## config.mk

```make
export PLATFORM = asap7
export DESIGN_NAME = mem_stage
export DESIGN_NICKNAME = d
export VERILOG_FILES = /design/src/rtl/mem_stage_pkg.sv /design/src/rtl/mem_align.sv /design/src/rtl/mem_stage.sv
export SDC_FILE = /design/constraint.sdc
export NUM_CORES = 1
export LEC_CHECK = 0
export BUFFER_PORTS_ARGS = -buffer_cell BUFx2_ASAP7_75t_R
export CORE_UTILIZATION = 45
export CORNER = TC
export CTS_BUF_LIST = BUFx8_ASAP7_75t_R
export DETAILED_ROUTE_END_ITERATION = 8
export PLACE_DENSITY = 0.82
export SYNTH_ARGS = -nofsm -noshare
export SYNTH_HDL_FRONTEND = slang
export SYNTH_SLANG_ARGS = --single-unit
```

## constraint.sdc

```tcl
# times in ps, capacitances in fF
create_clock -name clk -period 380 [get_ports clk]
set_clock_uncertainty 10 [all_clocks]
set_input_delay 76 -clock clk [delete_from_list [all_inputs] [get_ports clk]]
set_output_delay 76 -clock clk [all_outputs]
set_load 0.5 [all_outputs]
```

## src/rtl/mem_stage_pkg.sv

```systemverilog
// mem_stage_pkg: shared encodings for the memory-access stage.
// Holds the mem_sel codes, FSM state type, exception bit positions and
// small decode helpers used by mem_stage and mem_align.
package mem_stage_pkg;

   // mem_sel codes presented by execute
   localparam logic [2:0] NOT_MEM = 3'd0;
   localparam logic [2:0] MEM_B   = 3'd1;
   localparam logic [2:0] MEM_BU  = 3'd2;
   localparam logic [2:0] MEM_H   = 3'd3;
   localparam logic [2:0] MEM_HU  = 3'd4;
   localparam logic [2:0] MEM_W   = 3'd5;

   // out_exc bit positions: {ades, adel}
   localparam int EXC_ADEL = 0;
   localparam int EXC_ADES = 1;

   typedef enum logic [1:0] {
      ST_IDLE = 2'd0,
      ST_REQ  = 2'd1,
      ST_WAIT = 2'd2,
      ST_HOLD = 2'd3
   } state_e;

   // True for any code that touches the data bus; unused codes act as NOT_MEM.
   function automatic logic is_mem(input logic [2:0] sel);
      case (sel)
         MEM_B, MEM_BU, MEM_H, MEM_HU, MEM_W: return 1'b1;
         default:                             return 1'b0;
      endcase
   endfunction

   // Half with addr[0] set, or word with addr[1:0] nonzero.
   function automatic logic misaligned(input logic [2:0] sel, input logic [1:0] off);
      case (sel)
         MEM_H, MEM_HU: return off[0];
         MEM_W:         return (off != 2'b00);
         default:       return 1'b0;
      endcase
   endfunction

endpackage

```

## src/rtl/mem_align.sv

```systemverilog
// mem_align: combinational byte-lane steering for the memory stage.
// Stores: replicate sub-word data across lanes and build byte enables.
// Loads: pick the addressed byte/half and sign- or zero-extend it.
// BIG_ENDIAN=1 mirrors the lane order (byte offset k lives in lane 3-k).
// Misaligned halves/words are steered as if aligned (low offset bits ignored).
module mem_align
   import mem_stage_pkg::*;
#(
   parameter bit BIG_ENDIAN = 1'b0
)(
   input  logic [2:0]  i_sel,
   input  logic [1:0]  i_off,
   input  logic [31:0] i_wdata,
   input  logic [31:0] i_rdata,
   output logic [3:0]  o_be,
   output logic [31:0] o_wdata,
   output logic [31:0] o_rdata
);

   logic [1:0]  w_lane;
   logic        w_hsel;
   logic [7:0]  w_byte;
   logic [15:0] w_half;

   assign w_lane = BIG_ENDIAN ? ~i_off : i_off;
   assign w_hsel = BIG_ENDIAN ? ~i_off[1] : i_off[1];
   assign w_byte = i_rdata[{w_lane, 3'b000} +: 8];
   assign w_half = i_rdata[{w_hsel, 4'b0000} +: 16];

   // Lane selection, store replication and load extension per access size
   always_comb begin
      o_be    = 4'b0000;
      o_wdata = i_wdata;
      o_rdata = i_rdata;
      case (i_sel)
         MEM_B, MEM_BU: begin
            o_be    = 4'b0001 << w_lane;
            o_wdata = {4{i_wdata[7:0]}};
            o_rdata = (i_sel == MEM_B) ? {{24{w_byte[7]}}, w_byte} : {24'd0, w_byte};
         end
         MEM_H, MEM_HU: begin
            o_be    = w_hsel ? 4'b1100 : 4'b0011;
            o_wdata = {2{i_wdata[15:0]}};
            o_rdata = (i_sel == MEM_H) ? {{16{w_half[15]}}, w_half} : {16'd0, w_half};
         end
         MEM_W: begin
            o_be    = 4'b1111;
         end
         default: ;
      endcase
   end

endmodule

```

## src/rtl/mem_stage.sv

```systemverilog
// mem_stage: memory-access stage of the five-stage MIPS pipeline.
// Takes execute's op, drives a req/gnt/rvalid data bus and hands a
// registered payload to writeback over valid/ready. Execute is stalled
// (in_ready low) while a bus access is outstanding or writeback is stalled.
// Optional: define MEM_ALIGN_CHECK_EN to trap misaligned half/word accesses
// (no bus access, out_exc flags adel/ades, out_result = faulting address);
// otherwise misaligned accesses are silently forced aligned.
module mem_stage
   import mem_stage_pkg::*;
#(
   parameter bit BIG_ENDIAN = 1'b0
)(
   input  logic        clk,
   input  logic        resetn,
   input  logic        in_valid,
   output logic        in_ready,
   input  logic [2:0]  in_mem_sel,
   input  logic        in_store,
   input  logic [31:0] in_addr,
   input  logic [31:0] in_wdata,
   input  logic [31:0] in_result,
   input  logic [4:0]  in_wreg,
   input  logic        in_wen,
   output logic        dbus_req,
   output logic        dbus_we,
   output logic [31:0] dbus_addr,
   output logic [3:0]  dbus_be,
   output logic [31:0] dbus_wdata,
   input  logic        dbus_gnt,
   input  logic        dbus_rvalid,
   input  logic [31:0] dbus_rdata,
   output logic        out_valid,
   input  logic        out_ready,
   output logic [31:0] out_result,
   output logic [4:0]  out_wreg,
   output logic        out_wen,
   output logic [1:0]  out_exc
);

   state_e      r_state;
   logic [2:0]  r_sel;
   logic        r_store;
   logic [31:0] r_addr;
   logic [31:0] r_wdata;
   logic [4:0]  r_wreg;
   logic        r_wen;
   logic        r_req;
   logic [31:0] r_pend;
   logic        r_out_valid;
   logic [31:0] r_out_result;
   logic [4:0]  r_out_wreg;
   logic        r_out_wen;
   logic [1:0]  r_out_exc;

   logic        w_out_stall;
   logic        w_in_ready;
   logic        w_xfer;
   logic        w_misalign;
   logic [3:0]  w_be;
   logic [31:0] w_lane_wdata;
   logic [31:0] w_ld_data;

   assign w_out_stall = r_out_valid && !out_ready;
   assign w_in_ready  = (r_state == ST_IDLE) && !w_out_stall;
   assign w_xfer      = in_valid && w_in_ready;

`ifdef MEM_ALIGN_CHECK_EN
   assign w_misalign = misaligned(in_mem_sel, in_addr[1:0]);
`else
   assign w_misalign = 1'b0;
`endif

   // Bus fields derive from the latched op, so they stay stable through REQ.
   mem_align #(.BIG_ENDIAN(BIG_ENDIAN)) u_align (
      .i_sel   (r_sel),
      .i_off   (r_addr[1:0]),
      .i_wdata (r_wdata),
      .i_rdata (dbus_rdata),
      .o_be    (w_be),
      .o_wdata (w_lane_wdata),
      .o_rdata (w_ld_data)
   );

   assign in_ready   = w_in_ready;
   assign dbus_req   = r_req;
   assign dbus_we    = r_req && r_store;
   assign dbus_addr  = {r_addr[31:2], 2'b00};
   assign dbus_be    = w_be;
   assign dbus_wdata = w_lane_wdata;
   assign out_valid  = r_out_valid;
   assign out_result = r_out_result;
   assign out_wreg   = r_out_wreg;
   assign out_wen    = r_out_wen;
   assign out_exc    = r_out_exc;

   // Stage FSM: accept, run the bus access, and load the writeback payload
   always_ff @(posedge clk) begin
      if (!resetn) begin
         r_state      <= ST_IDLE;
         r_sel        <= NOT_MEM;
         r_store      <= 1'b0;
         r_addr       <= '0;
         r_wdata      <= '0;
         r_wreg       <= '0;
         r_wen        <= 1'b0;
         r_req        <= 1'b0;
         r_pend       <= '0;
         r_out_valid  <= 1'b0;
         r_out_result <= '0;
         r_out_wreg   <= '0;
         r_out_wen    <= 1'b0;
         r_out_exc    <= 2'b00;
      end else begin
         // Payload consumed; a new payload below overrides this
         if (r_out_valid && out_ready)
            r_out_valid <= 1'b0;

         case (r_state)
            ST_IDLE: begin
               if (w_xfer) begin
                  if (w_misalign) begin
                     r_out_valid           <= 1'b1;
                     r_out_result          <= in_addr;
                     r_out_wreg            <= in_wreg;
                     r_out_wen             <= 1'b0;
                     r_out_exc             <= 2'b00;
                     r_out_exc[EXC_ADES]   <= in_store;
                     r_out_exc[EXC_ADEL]   <= !in_store;
                  end else if (is_mem(in_mem_sel)) begin
                     r_sel   <= in_mem_sel;
                     r_store <= in_store;
                     r_addr  <= in_addr;
                     r_wdata <= in_wdata;
                     r_wreg  <= in_wreg;
                     r_wen   <= in_wen;
                     r_req   <= 1'b1;
                     r_state <= ST_REQ;
                  end else begin
                     r_out_valid  <= 1'b1;
                     r_out_result <= in_result;
                     r_out_wreg   <= in_wreg;
                     r_out_wen    <= in_wen;
                     r_out_exc    <= 2'b00;
                  end
               end
            end
            ST_REQ: begin
               // rvalid is not sampled here: only data after gnt counts
               if (dbus_gnt) begin
                  r_req <= 1'b0;
                  if (!r_store) begin
                     r_state <= ST_WAIT;
                  end else if (w_out_stall) begin
                     r_pend  <= r_addr;
                     r_state <= ST_HOLD;
                  end else begin
                     // Store payload carries the address; it never writes a register
                     r_out_valid  <= 1'b1;
                     r_out_result <= r_addr;
                     r_out_wreg   <= r_wreg;
                     r_out_wen    <= 1'b0;
                     r_out_exc    <= 2'b00;
                     r_state      <= ST_IDLE;
                  end
               end
            end
            ST_WAIT: begin
               if (dbus_rvalid) begin
                  if (w_out_stall) begin
                     r_pend  <= w_ld_data;
                     r_state <= ST_HOLD;
                  end else begin
                     r_out_valid  <= 1'b1;
                     r_out_result <= w_ld_data;
                     r_out_wreg   <= r_wreg;
                     r_out_wen    <= r_wen;
                     r_out_exc    <= 2'b00;
                     r_state      <= ST_IDLE;
                  end
               end
            end
            ST_HOLD: begin
               if (!w_out_stall) begin
                  r_out_valid  <= 1'b1;
                  r_out_result <= r_pend;
                  r_out_wreg   <= r_wreg;
                  r_out_wen    <= r_store ? 1'b0 : r_wen;
                  r_out_exc    <= 2'b00;
                  r_state      <= ST_IDLE;
               end
            end
            default: r_state <= ST_IDLE;
         endcase
      end
   end

endmodule

```

Word-level counts from Yosys, hierarchy flattened

Cells that the tools add are included.

Register bits: 150
Bits in latches: 0
Memory bits (writable): 0
Memory bits (read-only): 0
Input bits: 144
Output and inout bits: 112
Logic and storage cells: 129
Memories: 0

Add/sub/neg operators: 0
Multiply operators: 0
Divide/modulo/power cells: 0
Magnitude comparators: 0
Equality and inequality tests: 24
Shift-type cells: 3
Mux-type cells: 69
Bitwise logic cells: 0
Reduce and logical (&&, ||, !) cells: 19

Operators with widths:

| kind                                                                   | count |
|---|---|
| 32-bit two-way mux                                                     | 15 |
| 32-bit one-hot mux with 2 select lines                                 | 3 |
| 32-bit one-hot mux with 4 select lines                                 | 1 |
| 32-bit by 6-bit indexed part select with 16-bit output                 | 1 |
| 32-bit by 6-bit indexed part select with 8-bit output                  | 1 |
| 5-bit two-way mux                                                      | 6 |
| 2-bit two-way mux                                                      | 13 |
| 1-bit two-way mux                                                      | 23 |
| 2-bit != test (second input constant)                                  | 10 |
| 5-bit one-hot mux with 4 select lines                                  | 1 |
| 2-bit one-hot mux with 4 select lines                                  | 2 |
| 3-bit by 2-bit equality test with 1-bit output (second input constant) | 4 |
| 3-bit equality test (second input constant)                            | 4 |
| 4-bit one-hot mux with 3 select lines                                  | 1 |
| 5-bit AND reduction                                                    | 2 |
| 1-bit one-hot mux with 4 select lines                                  | 2 |
| 8-bit AND reduction                                                    | 1 |
| 3-bit by 1-bit equality test with 1-bit output (second input constant) | 2 |
| 6-bit AND reduction                                                    | 1 |
| 1-bit logical AND                                                      | 5 |
| 5-bit OR reduction                                                     | 1 |
| 2-bit equality test (second input constant)                            | 2 |
| 4-bit two-way mux                                                      | 1 |
| 4-bit AND reduction                                                    | 1 |
| other kinds (9)                                                        | 12 |

Depth between registers and ports, before layout

Gate-level depths: netlist of the first run.

Depth in word-level cells: 11
Gate-level depth with buffers: 9
Gate-level depth less buffers: 6

Modules after synthesis

Synthesis of the first run repeated with hierarchy kept, for this count alone.

Cells, all modules: 1157
Area, all modules: 131.862 µm²

Modules (own cells, without submodules):

| module    | times used | cells each | area each (µm²) |
|---|---|---|---|
| mem_stage | 1          | 978        | 114.016 |
| mem_align | 1          | 179        | 17.846 |

Least setup slack after synthesis of the first run

Ideal clock, no wire load.

Kind: flip-flop to output port
From: register r_sel[0]
To: output dbus_wdata[22]
Data arrival time: 273.4 ps
Data required time: 294.0 ps
Path slack: 20.6 ps
Cell stages (with the launch flop): 8
Path buffers: 3
Cells stage by stage: DFFHQNx1 BUFx2 AND2x2 XNOR2x2 BUFx2 BUFx2 NAND2x1 OA21x2

Longest elaborated chain between the ends: 3

RTL lines:

| item                                              | line             | text |
|---|---|---|
| from (decl)                                       | mem_stage.sv:41  | `logic [2:0] r_sel;` |
| from (signal assigned)                            | mem_stage.sv:130 | `r_sel <= in_mem_sel;` |
| 3-bit equality test, or another cell as far along | mem_align.sv:35  | `case (i_sel)` |
| 2-bit OR reduction                                | mem_align.sv:35  |  |
| 32-bit one-hot mux with 2 select lines *          | mem_align.sv:35  |  |
| to (decl)                                         | mem_stage.sv:28  | `output logic [31:0] dbus_wdata,` |

Every way passes the cells marked *; elsewhere a longest branch is shown, timed or not.

Final worst setup path of the first run

From: register r_sel[0]
To: output dbus_wdata[29]

Same word-level chain as after synthesis.

==> impl_results.md, run 1 <==
* Worst Hold Class: input port to flip-flop
* Via Count at 11,538
* Remaining Overflow, GRT at 0
* Syn Std Cell Area at 130 µm²
* Worst Setup Start Kind: flip-flop
* Port bufs at 251
* RSZ-0062 raised after global routing: yes
* Clk sinks at 148
* Seq/Total Area, Yosys at 0.331
* Fin util at 0.546
* ANT nets after route at 0
* Root Buffer: BUFx8
* Max_cap viols at 0
* Initial Utilization at 0.459
* Routed wire length at 3710 µm
* Area delta synth->final at 18.9%
* Min Tclk post-route at 376 ps
* Mean post-synth cell area at 0.121 µm²
* Worst slew pin tran at 132 ps
* Die Y at 19.0 µm
* HPWL after detailed placement at 2720 µm
* Die area at 362 µm²
* TritonCTS clock tree: built
* CP endpoint kind: output port
* Number of antenna diodes at 0
* WP data required at 294 ps
* Iter 0 DRT Violations at 431
* FP Rows at 62
* First-pass GRT wire length at 5440 µm
* CORE AREA at 284 µm²
* Synth top area share at 0.331
* Gr usage total at 0.119
* Fmax achieved at 2660 MHz
* Syn Inst Count at 1,078
* Fin. Hold Viols at 0
* Max FO, Critical Path at 10
* Post-synth ARST share at 0
* Final instance area at 155 µm²
* Synth Warn # at 1
* Max clock buf depth at 2
* Vias per cell at 8.16
* Arr. time, crit path at 290 ps
* Die Wd at 19.0 µm
* Max_slew headroom at 0.587
* WL per Instance at 2.63 µm
* LEAKAGE at 141 nW
* IO Pins at 256
* R2r startpoint: r_state[1]$_SDFFE_PN0P_
* 1st-pass router iterations at 4
* GPL Wtd Cong at 0.583
* DRC at 0
* Synth unique cells at 39
* Reg clk slew, reported paths at 22 ps
* Area leader, netlist: DFFHQNx1
* Pwr/cell area at 16,300 nW/µm²
* Hold Crit Start: in_wdata[17]
* Top post-synthesis cells by area: DFFHQNx1, OA211x2, AO21x1, BUFx2, INVx1
* Synth Register Bits at 148
* Slew Limit Fails at 0
* Largest net degree at the start of global routing at 67
* Crit path launch: r_sel[0]$_SDFFE_PN0P_
* Outcome: finished, final reports clean
* Minimum hold slack at 29.3 ps
* Setup Viol. Count Final at 0
* Top cells by count, synth: OA211x2, DFFHQNx1, AO21x1
* Worst VDD drop at 0.00411 V
* Period utilization at 0.991
* H-tree Lvls at 4
* Vias in the first global route at 10,216
* Total Nets Final at 1,421
* Most frequent cell after synthesis: OA211x2
* DP Area at 146 µm²
* Hold_buf cts at 0
* Layout cell share with drive strength beyond 1 at 0.475
* Num CTS Buffers at 17
* Clock Latency Late Sink at 66 ps
* Critical setup path kind: flip-flop to output port
* Most used flip-flop cell after synthesis: DFFHQNx1
## critical path, cell delays in order, from the launching register on
cell	delay, ps
DFFHQNx1	66
BUFx6f	29
NOR2x1	24
AOI21x1	33
OA22x2	36
OAI21x1	12
BUFx2	21
## flip-flops by register name (all words and copies together), names as in the netlist
register and flops:
r_store 1, r_wdata 32, r_sel 3, out_wreg 5
r_wen 1, dbus_req 1, out_valid 1, r_pend 32
out_wen 1, r_addr 32, out_result 32, r_state 2
r_wreg 5
## layout make-up
cell class	count	area [µm²]
fillers	1437	129
clock inverters	15	2.92
tie cells	4	0.175
multi-input cells	652	71.2
flip-flops and latches	148	43.2
inverters	142	6.23
repair buffers	312	24.6
well taps	124	3.62
clock buffers	17	2.97
## layout by cell type, fill, tap and decap left out, drive strengths merged, types with 5 or more instances in the layout
cell type	n
AND2	30
AO222	6
AO21	147
AO32	30
AOI21	6
BUF	329
NAND2	69
OR3	20
OA22	7
INV	151
OA21	49
AND4	5
AOI211	10
AO211	7
OA211	150
NOR2	10
DFFHQN	148
CKINVDC	6
AO221	26
OAI21	45
## stage by stage
| stage | setup slack, ps | std cells | power (mW) | TNS, ps |
|---|---|---|---|---|
| 2_1_floorplan | 20.6 | 1081 | 1.82 | 0 |
| 3_3_place_gp | 4.11 | 1356 | 2.06 | 0 |
| 3_5_place_dp | -3.49 | 1356 | 2.07 | -31.1 |
| 4_1_cts | -1.21 | 1394 | 2.48 | -1.21 |
| 5_1_grt | -3.66 | 1414 | 2.59 | -11.3 |
| 6_report | 3.55 | 1414 | 2.52 | 0 |
## routing by layer
layer,global-route usage,part of all wire,routed length [µm],up-vias
M7,0,0,0,-
M6,0,0,0,0
M5,0.0469,0.060,221,0
M4,0.0478,0.15,556,206
M3,0.228,0.46,1710,1115
M2,0.262,0.33,1230,5999
M1,-,-,-,4218
## final timing paths
kind	cells past startpoint	slack, ps	end
setup / recovery	6	4	dbus_wdata[29]
hold / removal	2	29	r_wdata[17]$_SDFFE_PN0P_
setup reg to reg	6	10	r_addr[11]$_SDFFE_PN0P_
hold reg to reg	1	49	out_wreg[4]$_SDFFE_PN0P_
## logic make-up after synthesis
family / Yosys count / share of synthesized area
xor+xnor: 4 / 0.00492
simple gates: 151 / 0.107
compound gates: 492 / 0.427
other cells: 1 / 0.000336
buf+inv: 280 / 0.127
flops: 148 / 0.331
fa+ha+maj: 2 / 0.00201
## repair_timing
item,4_1_cts,5_1_grt
resized for setup,8,5
endpoints found under the setup margin,31,64
pin swaps,3,3
gates cloned,2,2
setup buffers,4,18
## power breakdown
group | leakage, nW | switching (mW) | internal, mW
clock network | 6.21 | 0.222 | 0.179
logic | 102 | 0.671 | 0.687
registers | 33.2 | 0.0761 | 0.688
Note: power is estimated with default switching activity, not from simulation.
==> run 2: changes to the inputs <==
Settings changed: PLACE_DENSITY 0.82 to 0.81.
==> impl_results.md, run 2 (synthesis gave the netlist of run 1 again) <==
* ANT nets after route at 0 (unchanged)
* DRC at 0 (unchanged)
* Pwr Total at 2.50 mW (-0.80%)
* Area delta synth->final at 17.8%
* Max clock buf depth at 2 (unchanged)
* CP dominant cell by count: AND2x4
* Remaining Overflow, GRT at 0 (unchanged)
* Root Buffer: BUFx8
* Pwr/cell area at 16,300 nW/µm² (+0.17%)
* Commonest non-fill, non-tap cells in the layout: BUFx2, OA211x2, AO21x1
* H-tree Lvls at 4 (unchanged)
* Fmax achieved at 2660 MHz (+0.23%)
* Num CTS Buffers at 17 (unchanged)
* TritonCTS clock tree: built
* Routed wire length at 3660 µm (-1.5%)
* Hold_buf cts at 0 (unchanged)
* Max_cap viols at 0 (unchanged)
* Max FO, Critical Path at 5 (-5)
* Setup Viol. Count Final at 0 (unchanged)
* Largest net degree at the start of global routing at 95 (+42%)
* Port bufs at 251 (unchanged)
* Worst VDD drop at 0.00510 V (+24%)
* Arr. time, crit path at 290 ps (about the same)
* FP Rows at 62 (unchanged)
* Critical setup path kind: flip-flop to output port
* Total Nets Final at 1,417 (-0.28%)
* Reg clk slew, reported paths at 24 ps (+2 ps)
* Slowest cell delay on critical path at 67 ps (about the same)
* WL per Instance at 2.59 µm (-1.2%)
* Max_slew headroom at 0.538 (-0.0486)
* Worst Hold Class: input port to flip-flop
* Commonest non-fill, non-tap cell in the layout: BUFx2
* Min Tclk post-route at 376 ps (-0.869 ps)
* Iter 0 DRT Violations at 429 (-0.46%)
* Fin util at 0.541 (-0.00529)
* Worst Setup Start Kind: flip-flop
* Vias per cell at 8.16 (about the same)
* WP data required at 294 ps (about the same)
* Setup WS pre-CTS at 14.5 ps (+18.0 ps)
* Period utilization at 0.988 (-0.00229)
* Die Y at 19.0 µm (unchanged)
* RSZ-0062 raised after global routing: yes
* LEAKAGE at 141 nW (-0.45%)
* Post-route insts no fill at 1,410 (-0.28%)
* Number of antenna diodes at 0 (unchanged)
* GPL Wtd Cong at 0.588 (+0.86%)
* Vias in the first global route at 9,973 (-2.4%)
* Worst slew pin tran at 148 ps (+15.5 ps)
* Layout cell share with drive strength beyond 1 at 0.475 (about the same)
* Clock Latency Late Sink at 67 ps (about the same)
* Fin. Hold Viols at 0 (unchanged)
* CORE AREA at 284 µm² (unchanged)
* Die area at 362 µm² (unchanged)
* Via Count at 11,506 (-0.28%)
* First-pass GRT wire length at 5390 µm (-1.1%)
* Gr usage total at 0.117 (-0.00153)
* Worst path cell trace: AND2x4 > AND2x4 > AOI21x1 > OA22x2 > OAI21x1 > BUFx3
* 1st-pass router iterations at 4 (unchanged)
* Clk sinks at 148 (unchanged)
* IO Pins at 256 (unchanged)
* HPWL after detailed placement at 2660 µm (-1.9%)
* Filler instances at 1,412 (-1.7%)
* Initial Utilization at 0.459 (unchanged)
* CP endpoint kind: output port
* Slew Limit Fails at 0 (unchanged)
* Final setup TNS at 0 ps (unchanged)
* Placed Instances at 1,355 (-0.074%)
* Slowest stage cell, crit path: DFFHQNx1
* Slack of the critical path at 4.41 ps (+0.869 ps)
* Die Wd at 19.0 µm (unchanged)
* Outcome: finished, final reports clean
run 2: cell count changes in the layout (fill, tap and decap cells not counted), moves of 2 or more:
cell and delta:
BUFx3 +5, CKINVDCx6p67 -3, INVx6 +5, BUFx2 -5
INVx5 -2, BUFx6f -5
run 2: worst paths after layout:
kind	start	endpoint	slack [ps]	depth (start not counted)
setup / recovery	r_sel[0]$_SDFFE_PN0P_	dbus_wdata[28]	4	6
hold / removal	in_wdata[22]	r_wdata[22]$_SDFFE_PN0P_	26	2
setup reg to reg	r_state[0]$_SDFFE_PN0P_	out_result[0]$_SDFFE_PN0P_	12	7
hold reg to reg	r_pend[7]$_SDFFE_PN0P_	r_pend[7]$_SDFFE_PN0P_	49	1
run 2: final cells by class:
class,count,area (µm²),share of cell area
clock buffers,18,3.15,0.0205
clock inverters,14,1.69,0.0110
inverters,142,6.24,0.0407
multi-input cells,652,71.3,0.464
flip-flops and latches,148,43.2,0.282
well taps,124,3.62,0.0236
tie cells,4,0.175,0.00114
repair buffers,308,24.1,0.157
run 2: routing by layer:
metal | wire [µm] | part of all wire | GRT usage
M5 | 221 | 0.060 | 0.0497
M2 | 1260 | 0.34 | 0.263
M4 | 509 | 0.14 | 0.0472
M7 | 0 | 0 | 0
M3 | 1670 | 0.46 | 0.218
M6 | 0 | 0 | 0
run 2: timing repair:
item | 4_1_cts | 5_1_grt
gates resized for setup | 12 | 12
gates cloned | 2 | 1
endpoints found under the hold margin | 0 | 0
pin swaps | 6 | 9
setup buffers | 11 | 9
endpoints found under the setup margin | 22 | 17
run 2: worst max-delay path, delay by kind of cell, from the launching register on:
| family | cells | cell delay [ps] |
|---|---|---|
| compound gates | 3 | 75 |
| flops | 1 | 67 |
| simple gates | 2 | 56 |
| buf+inv | 1 | 21 |
run 2: stage by stage:
stage | cell area, µm² | hold WS (ps)
floorplan | 130 | 45.4
global placement | 146 | 47.6
detailed placement | 146 | 48.5
CTS | 152 | 26.1
global route | 153 | 23.1
finish | 153 | 26.2
run 2: report_power, final:
part,total (mW),internal (mW),switching [mW],leakage (nW)
logic,1.34,0.679,0.666,101
clock network,0.395,0.183,0.211,6.18
registers,0.764,0.688,0.0756,33.2
==> run 3: changes to the inputs <==
Settings changed: REMOVE_ABC_BUFFERS set to 1.
==> impl_results.md, run 3 (synthesis gave the netlist of run 1 again) <==
* CP dominant cell by count: OA211x2
* Total Nets Final at 1,433 (+1.1%)
* CORE AREA at 284 µm² (unchanged)
* Worst slew pin tran at 152 ps (+3.91 ps)
* ANT nets after route at 0 (unchanged)
* Routed wire length at 3760 µm (+2.8%)
* Max_slew headroom at 0.526 (-0.0122)
* TritonCTS clock tree: built
* Clock Latency Late Sink at 65 ps (-2 ps)
* Setup Viol. Count Final at 18 (+18)
* WP data required at 427 ps (+133 ps)
* Clk sinks at 148 (unchanged)
* Failing checks: negative setup slack
* Pwr/cell area at 16,300 nW/µm² (-0.17%)
* Layout cell share with drive strength beyond 1 at 0.479 (+0.00411)
* Critical setup path kind: flip-flop to flip-flop
* Worst VDD drop at 0.00646 V (+27%)
* Slack of the critical path at -7.81 ps (-12.2 ps)
* Arr. time, crit path at 434 ps (+145 ps)
* LEAKAGE at 142 nW (+0.90%)
* Root Buffer: BUFx8
* H-tree Lvls at 4 (unchanged)
* Number of antenna diodes at 0 (unchanged)
* Vias in the first global route at 10,336 (+3.6%)
* Max FO, Critical Path at 58 (+53)
* Slew Limit Fails at 0 (unchanged)
* Die Wd at 19.0 µm (unchanged)
* Slowest stage cell, crit path: DFFHQNx2
* RSZ-0062 raised after global routing: yes
* Outcome: finished, violations left
* Gr usage total at 0.121 (+0.00345)
* Most Crowded Layer GR: M2
* Die area at 362 µm² (unchanged)
* Area delta synth->final at 18.4%
* Worst Hold Class: input port to flip-flop
* M2 Use GR at 0.270 (+0.00697)
* Via Count at 11,540 (+0.30%)
* Worst path cell trace: BUFx3 > INVx1 > BUFx4f > NAND2x1 > OA211x2 > BUFx10 > OAI21x1 > AO21x1 > OA211x2
* DRC at 0 (unchanged)
* Register Area at 43.2 µm² (about the same)
* Remaining Overflow, GRT at 0 (unchanged)
* Global routing usage on M4 at 0.0568 (+0.00960)
* WL per Instance at 2.64 µm (+1.8%)
* Fmax achieved at 2580 MHz (-3.2%)
* First-pass GRT wire length at 5520 µm (+2.5%)
* Die Y at 19.0 µm (unchanged)
* 1st-pass router iterations at 4 (unchanged)
* Placed Instances at 1,359 (+0.30%)
* Num CTS Buffers at 17 (unchanged)
* Vias per cell at 8.10 (-0.69%)
* Commonest non-fill, non-tap cell in the layout: BUFx2
* Min Tclk post-route at 388 ps (+12.2 ps)
* HPWL after detailed placement at 2650 µm (-0.65%)
* Slowest cell delay on critical path at 61 ps (-7 ps)
* Fin. Hold Viols at 0 (unchanged)
* Hold_buf cts at 0 (unchanged)
* Max_cap viols at 0 (unchanged)
* Largest net degree at the start of global routing at 70 (-26%)
* Multi-input logic area at 71.3 µm² (about the same)
* Worst Setup Start Kind: flip-flop
* M3 usage at 0.222 (+0.00317)
* IO Pins at 256 (unchanged)
* Filler instances at 1,489 (+5.5%)
* Iter 0 DRT Violations at 345 (-20%)
* Max clock buf depth at 2 (unchanged)
* Period utilization at 1.02 (+0.0322)
* FP Rows at 62 (unchanged)
* Commonest non-fill, non-tap cells in the layout: BUFx2, OA211x2, AO21x1
* Port bufs at 251 (unchanged)
* CP endpoint kind: flip-flop
* Reg clk slew, reported paths at 19 ps (-5 ps)
* Post-route insts no fill at 1,424 (+0.99%)
* Minimum hold slack at 31.3 ps (+5.10 ps)
* Initial Utilization at 0.459 (unchanged)
* GPL Wtd Cong at 0.570 (-3.1%)
-- run 3: layout make-up --
cell class	count	area share
Timing Repair Buffer	324	0.167
Inverter	142	0.0404
Tap cell	124	0.0234
Tie cell	4	0.00113
Multi-Input combinational cell	652	0.462
Clock inverter	12	0.00529
Sequential cell	148	0.280
Clock buffer	18	0.0204
-- run 3: critical path: cells and delay by family, from the launching register on --
kind	cells	cell delay [ps]
AOI/OAI and AO/OA	4	118
buffers and inverters	4	121
DFF	1	61
and+or+nand+nor	1	22
-- run 3: what timing repair did --
| item | in CTS | in global routing |
|---|---|---|
| cloned | 2 | 1 |
| hold endpoints to repair | 0 | 0 |
| pin swaps | 4 | 12 |
| resized for setup | 18 | 16 |
| setup buffers | 8 | 24 |
| setup endpoints to repair | 18 | 25 |
-- run 3: per-layer routing --
layer,vias to the layer above,wire (µm),share of wire
M1,4242,-,-
M4,175,613,0.16
M7,-,0,0
M3,1052,1660,0.44
M5,0,215,0.057
M6,0,0,0
M2,6071,1270,0.34
-- run 3: power breakdown --
part	total (mW)	switching, mW	internal, mW	leakage, nW
clock	0.352	0.182	0.171	5.12
sequential	0.764	0.0741	0.690	33.2
combinational	1.40	0.680	0.716	104
total	2.51	0.936	1.58	142
-- run 3: per-stage QoR --
| step | area, µm² | setup TNS, ps | power, mW | worst slack, ps | util |
|---|---|---|---|---|---|
| after floorplan | 120 | -40039 | 1.71 | -379 | - |
| after global placement | 146 | 0 | 2.07 | 18.5 | 0.515 |
| after detailed placement | 146 | 0 | 2.08 | 10.2 | 0.515 |
| after CTS | 152 | -112 | 2.45 | -9.54 | 0.534 |
| after global routing | 154 | -132 | 2.59 | -13.4 | 0.543 |
| final | 154 | -72.7 | 2.51 | -7.81 | 0.543 |
-- run 3: final timing paths --
kind	startpoint	end	slack [ps]	cells past startpoint
worst max register to register	r_state[0]$_SDFFE_PN0P_	r_pend[23]$_SDFFE_PN0P_	-8	9
worst min-delay path	in_wdata[19]	r_wdata[19]$_SDFFE_PN0P_	31	2
worst max-delay path	r_state[0]$_SDFFE_PN0P_	r_pend[23]$_SDFFE_PN0P_	-8	9
worst min register to register	out_wreg[3]$_SDFFE_PN0P_	out_wreg[3]$_SDFFE_PN0P_	48	1
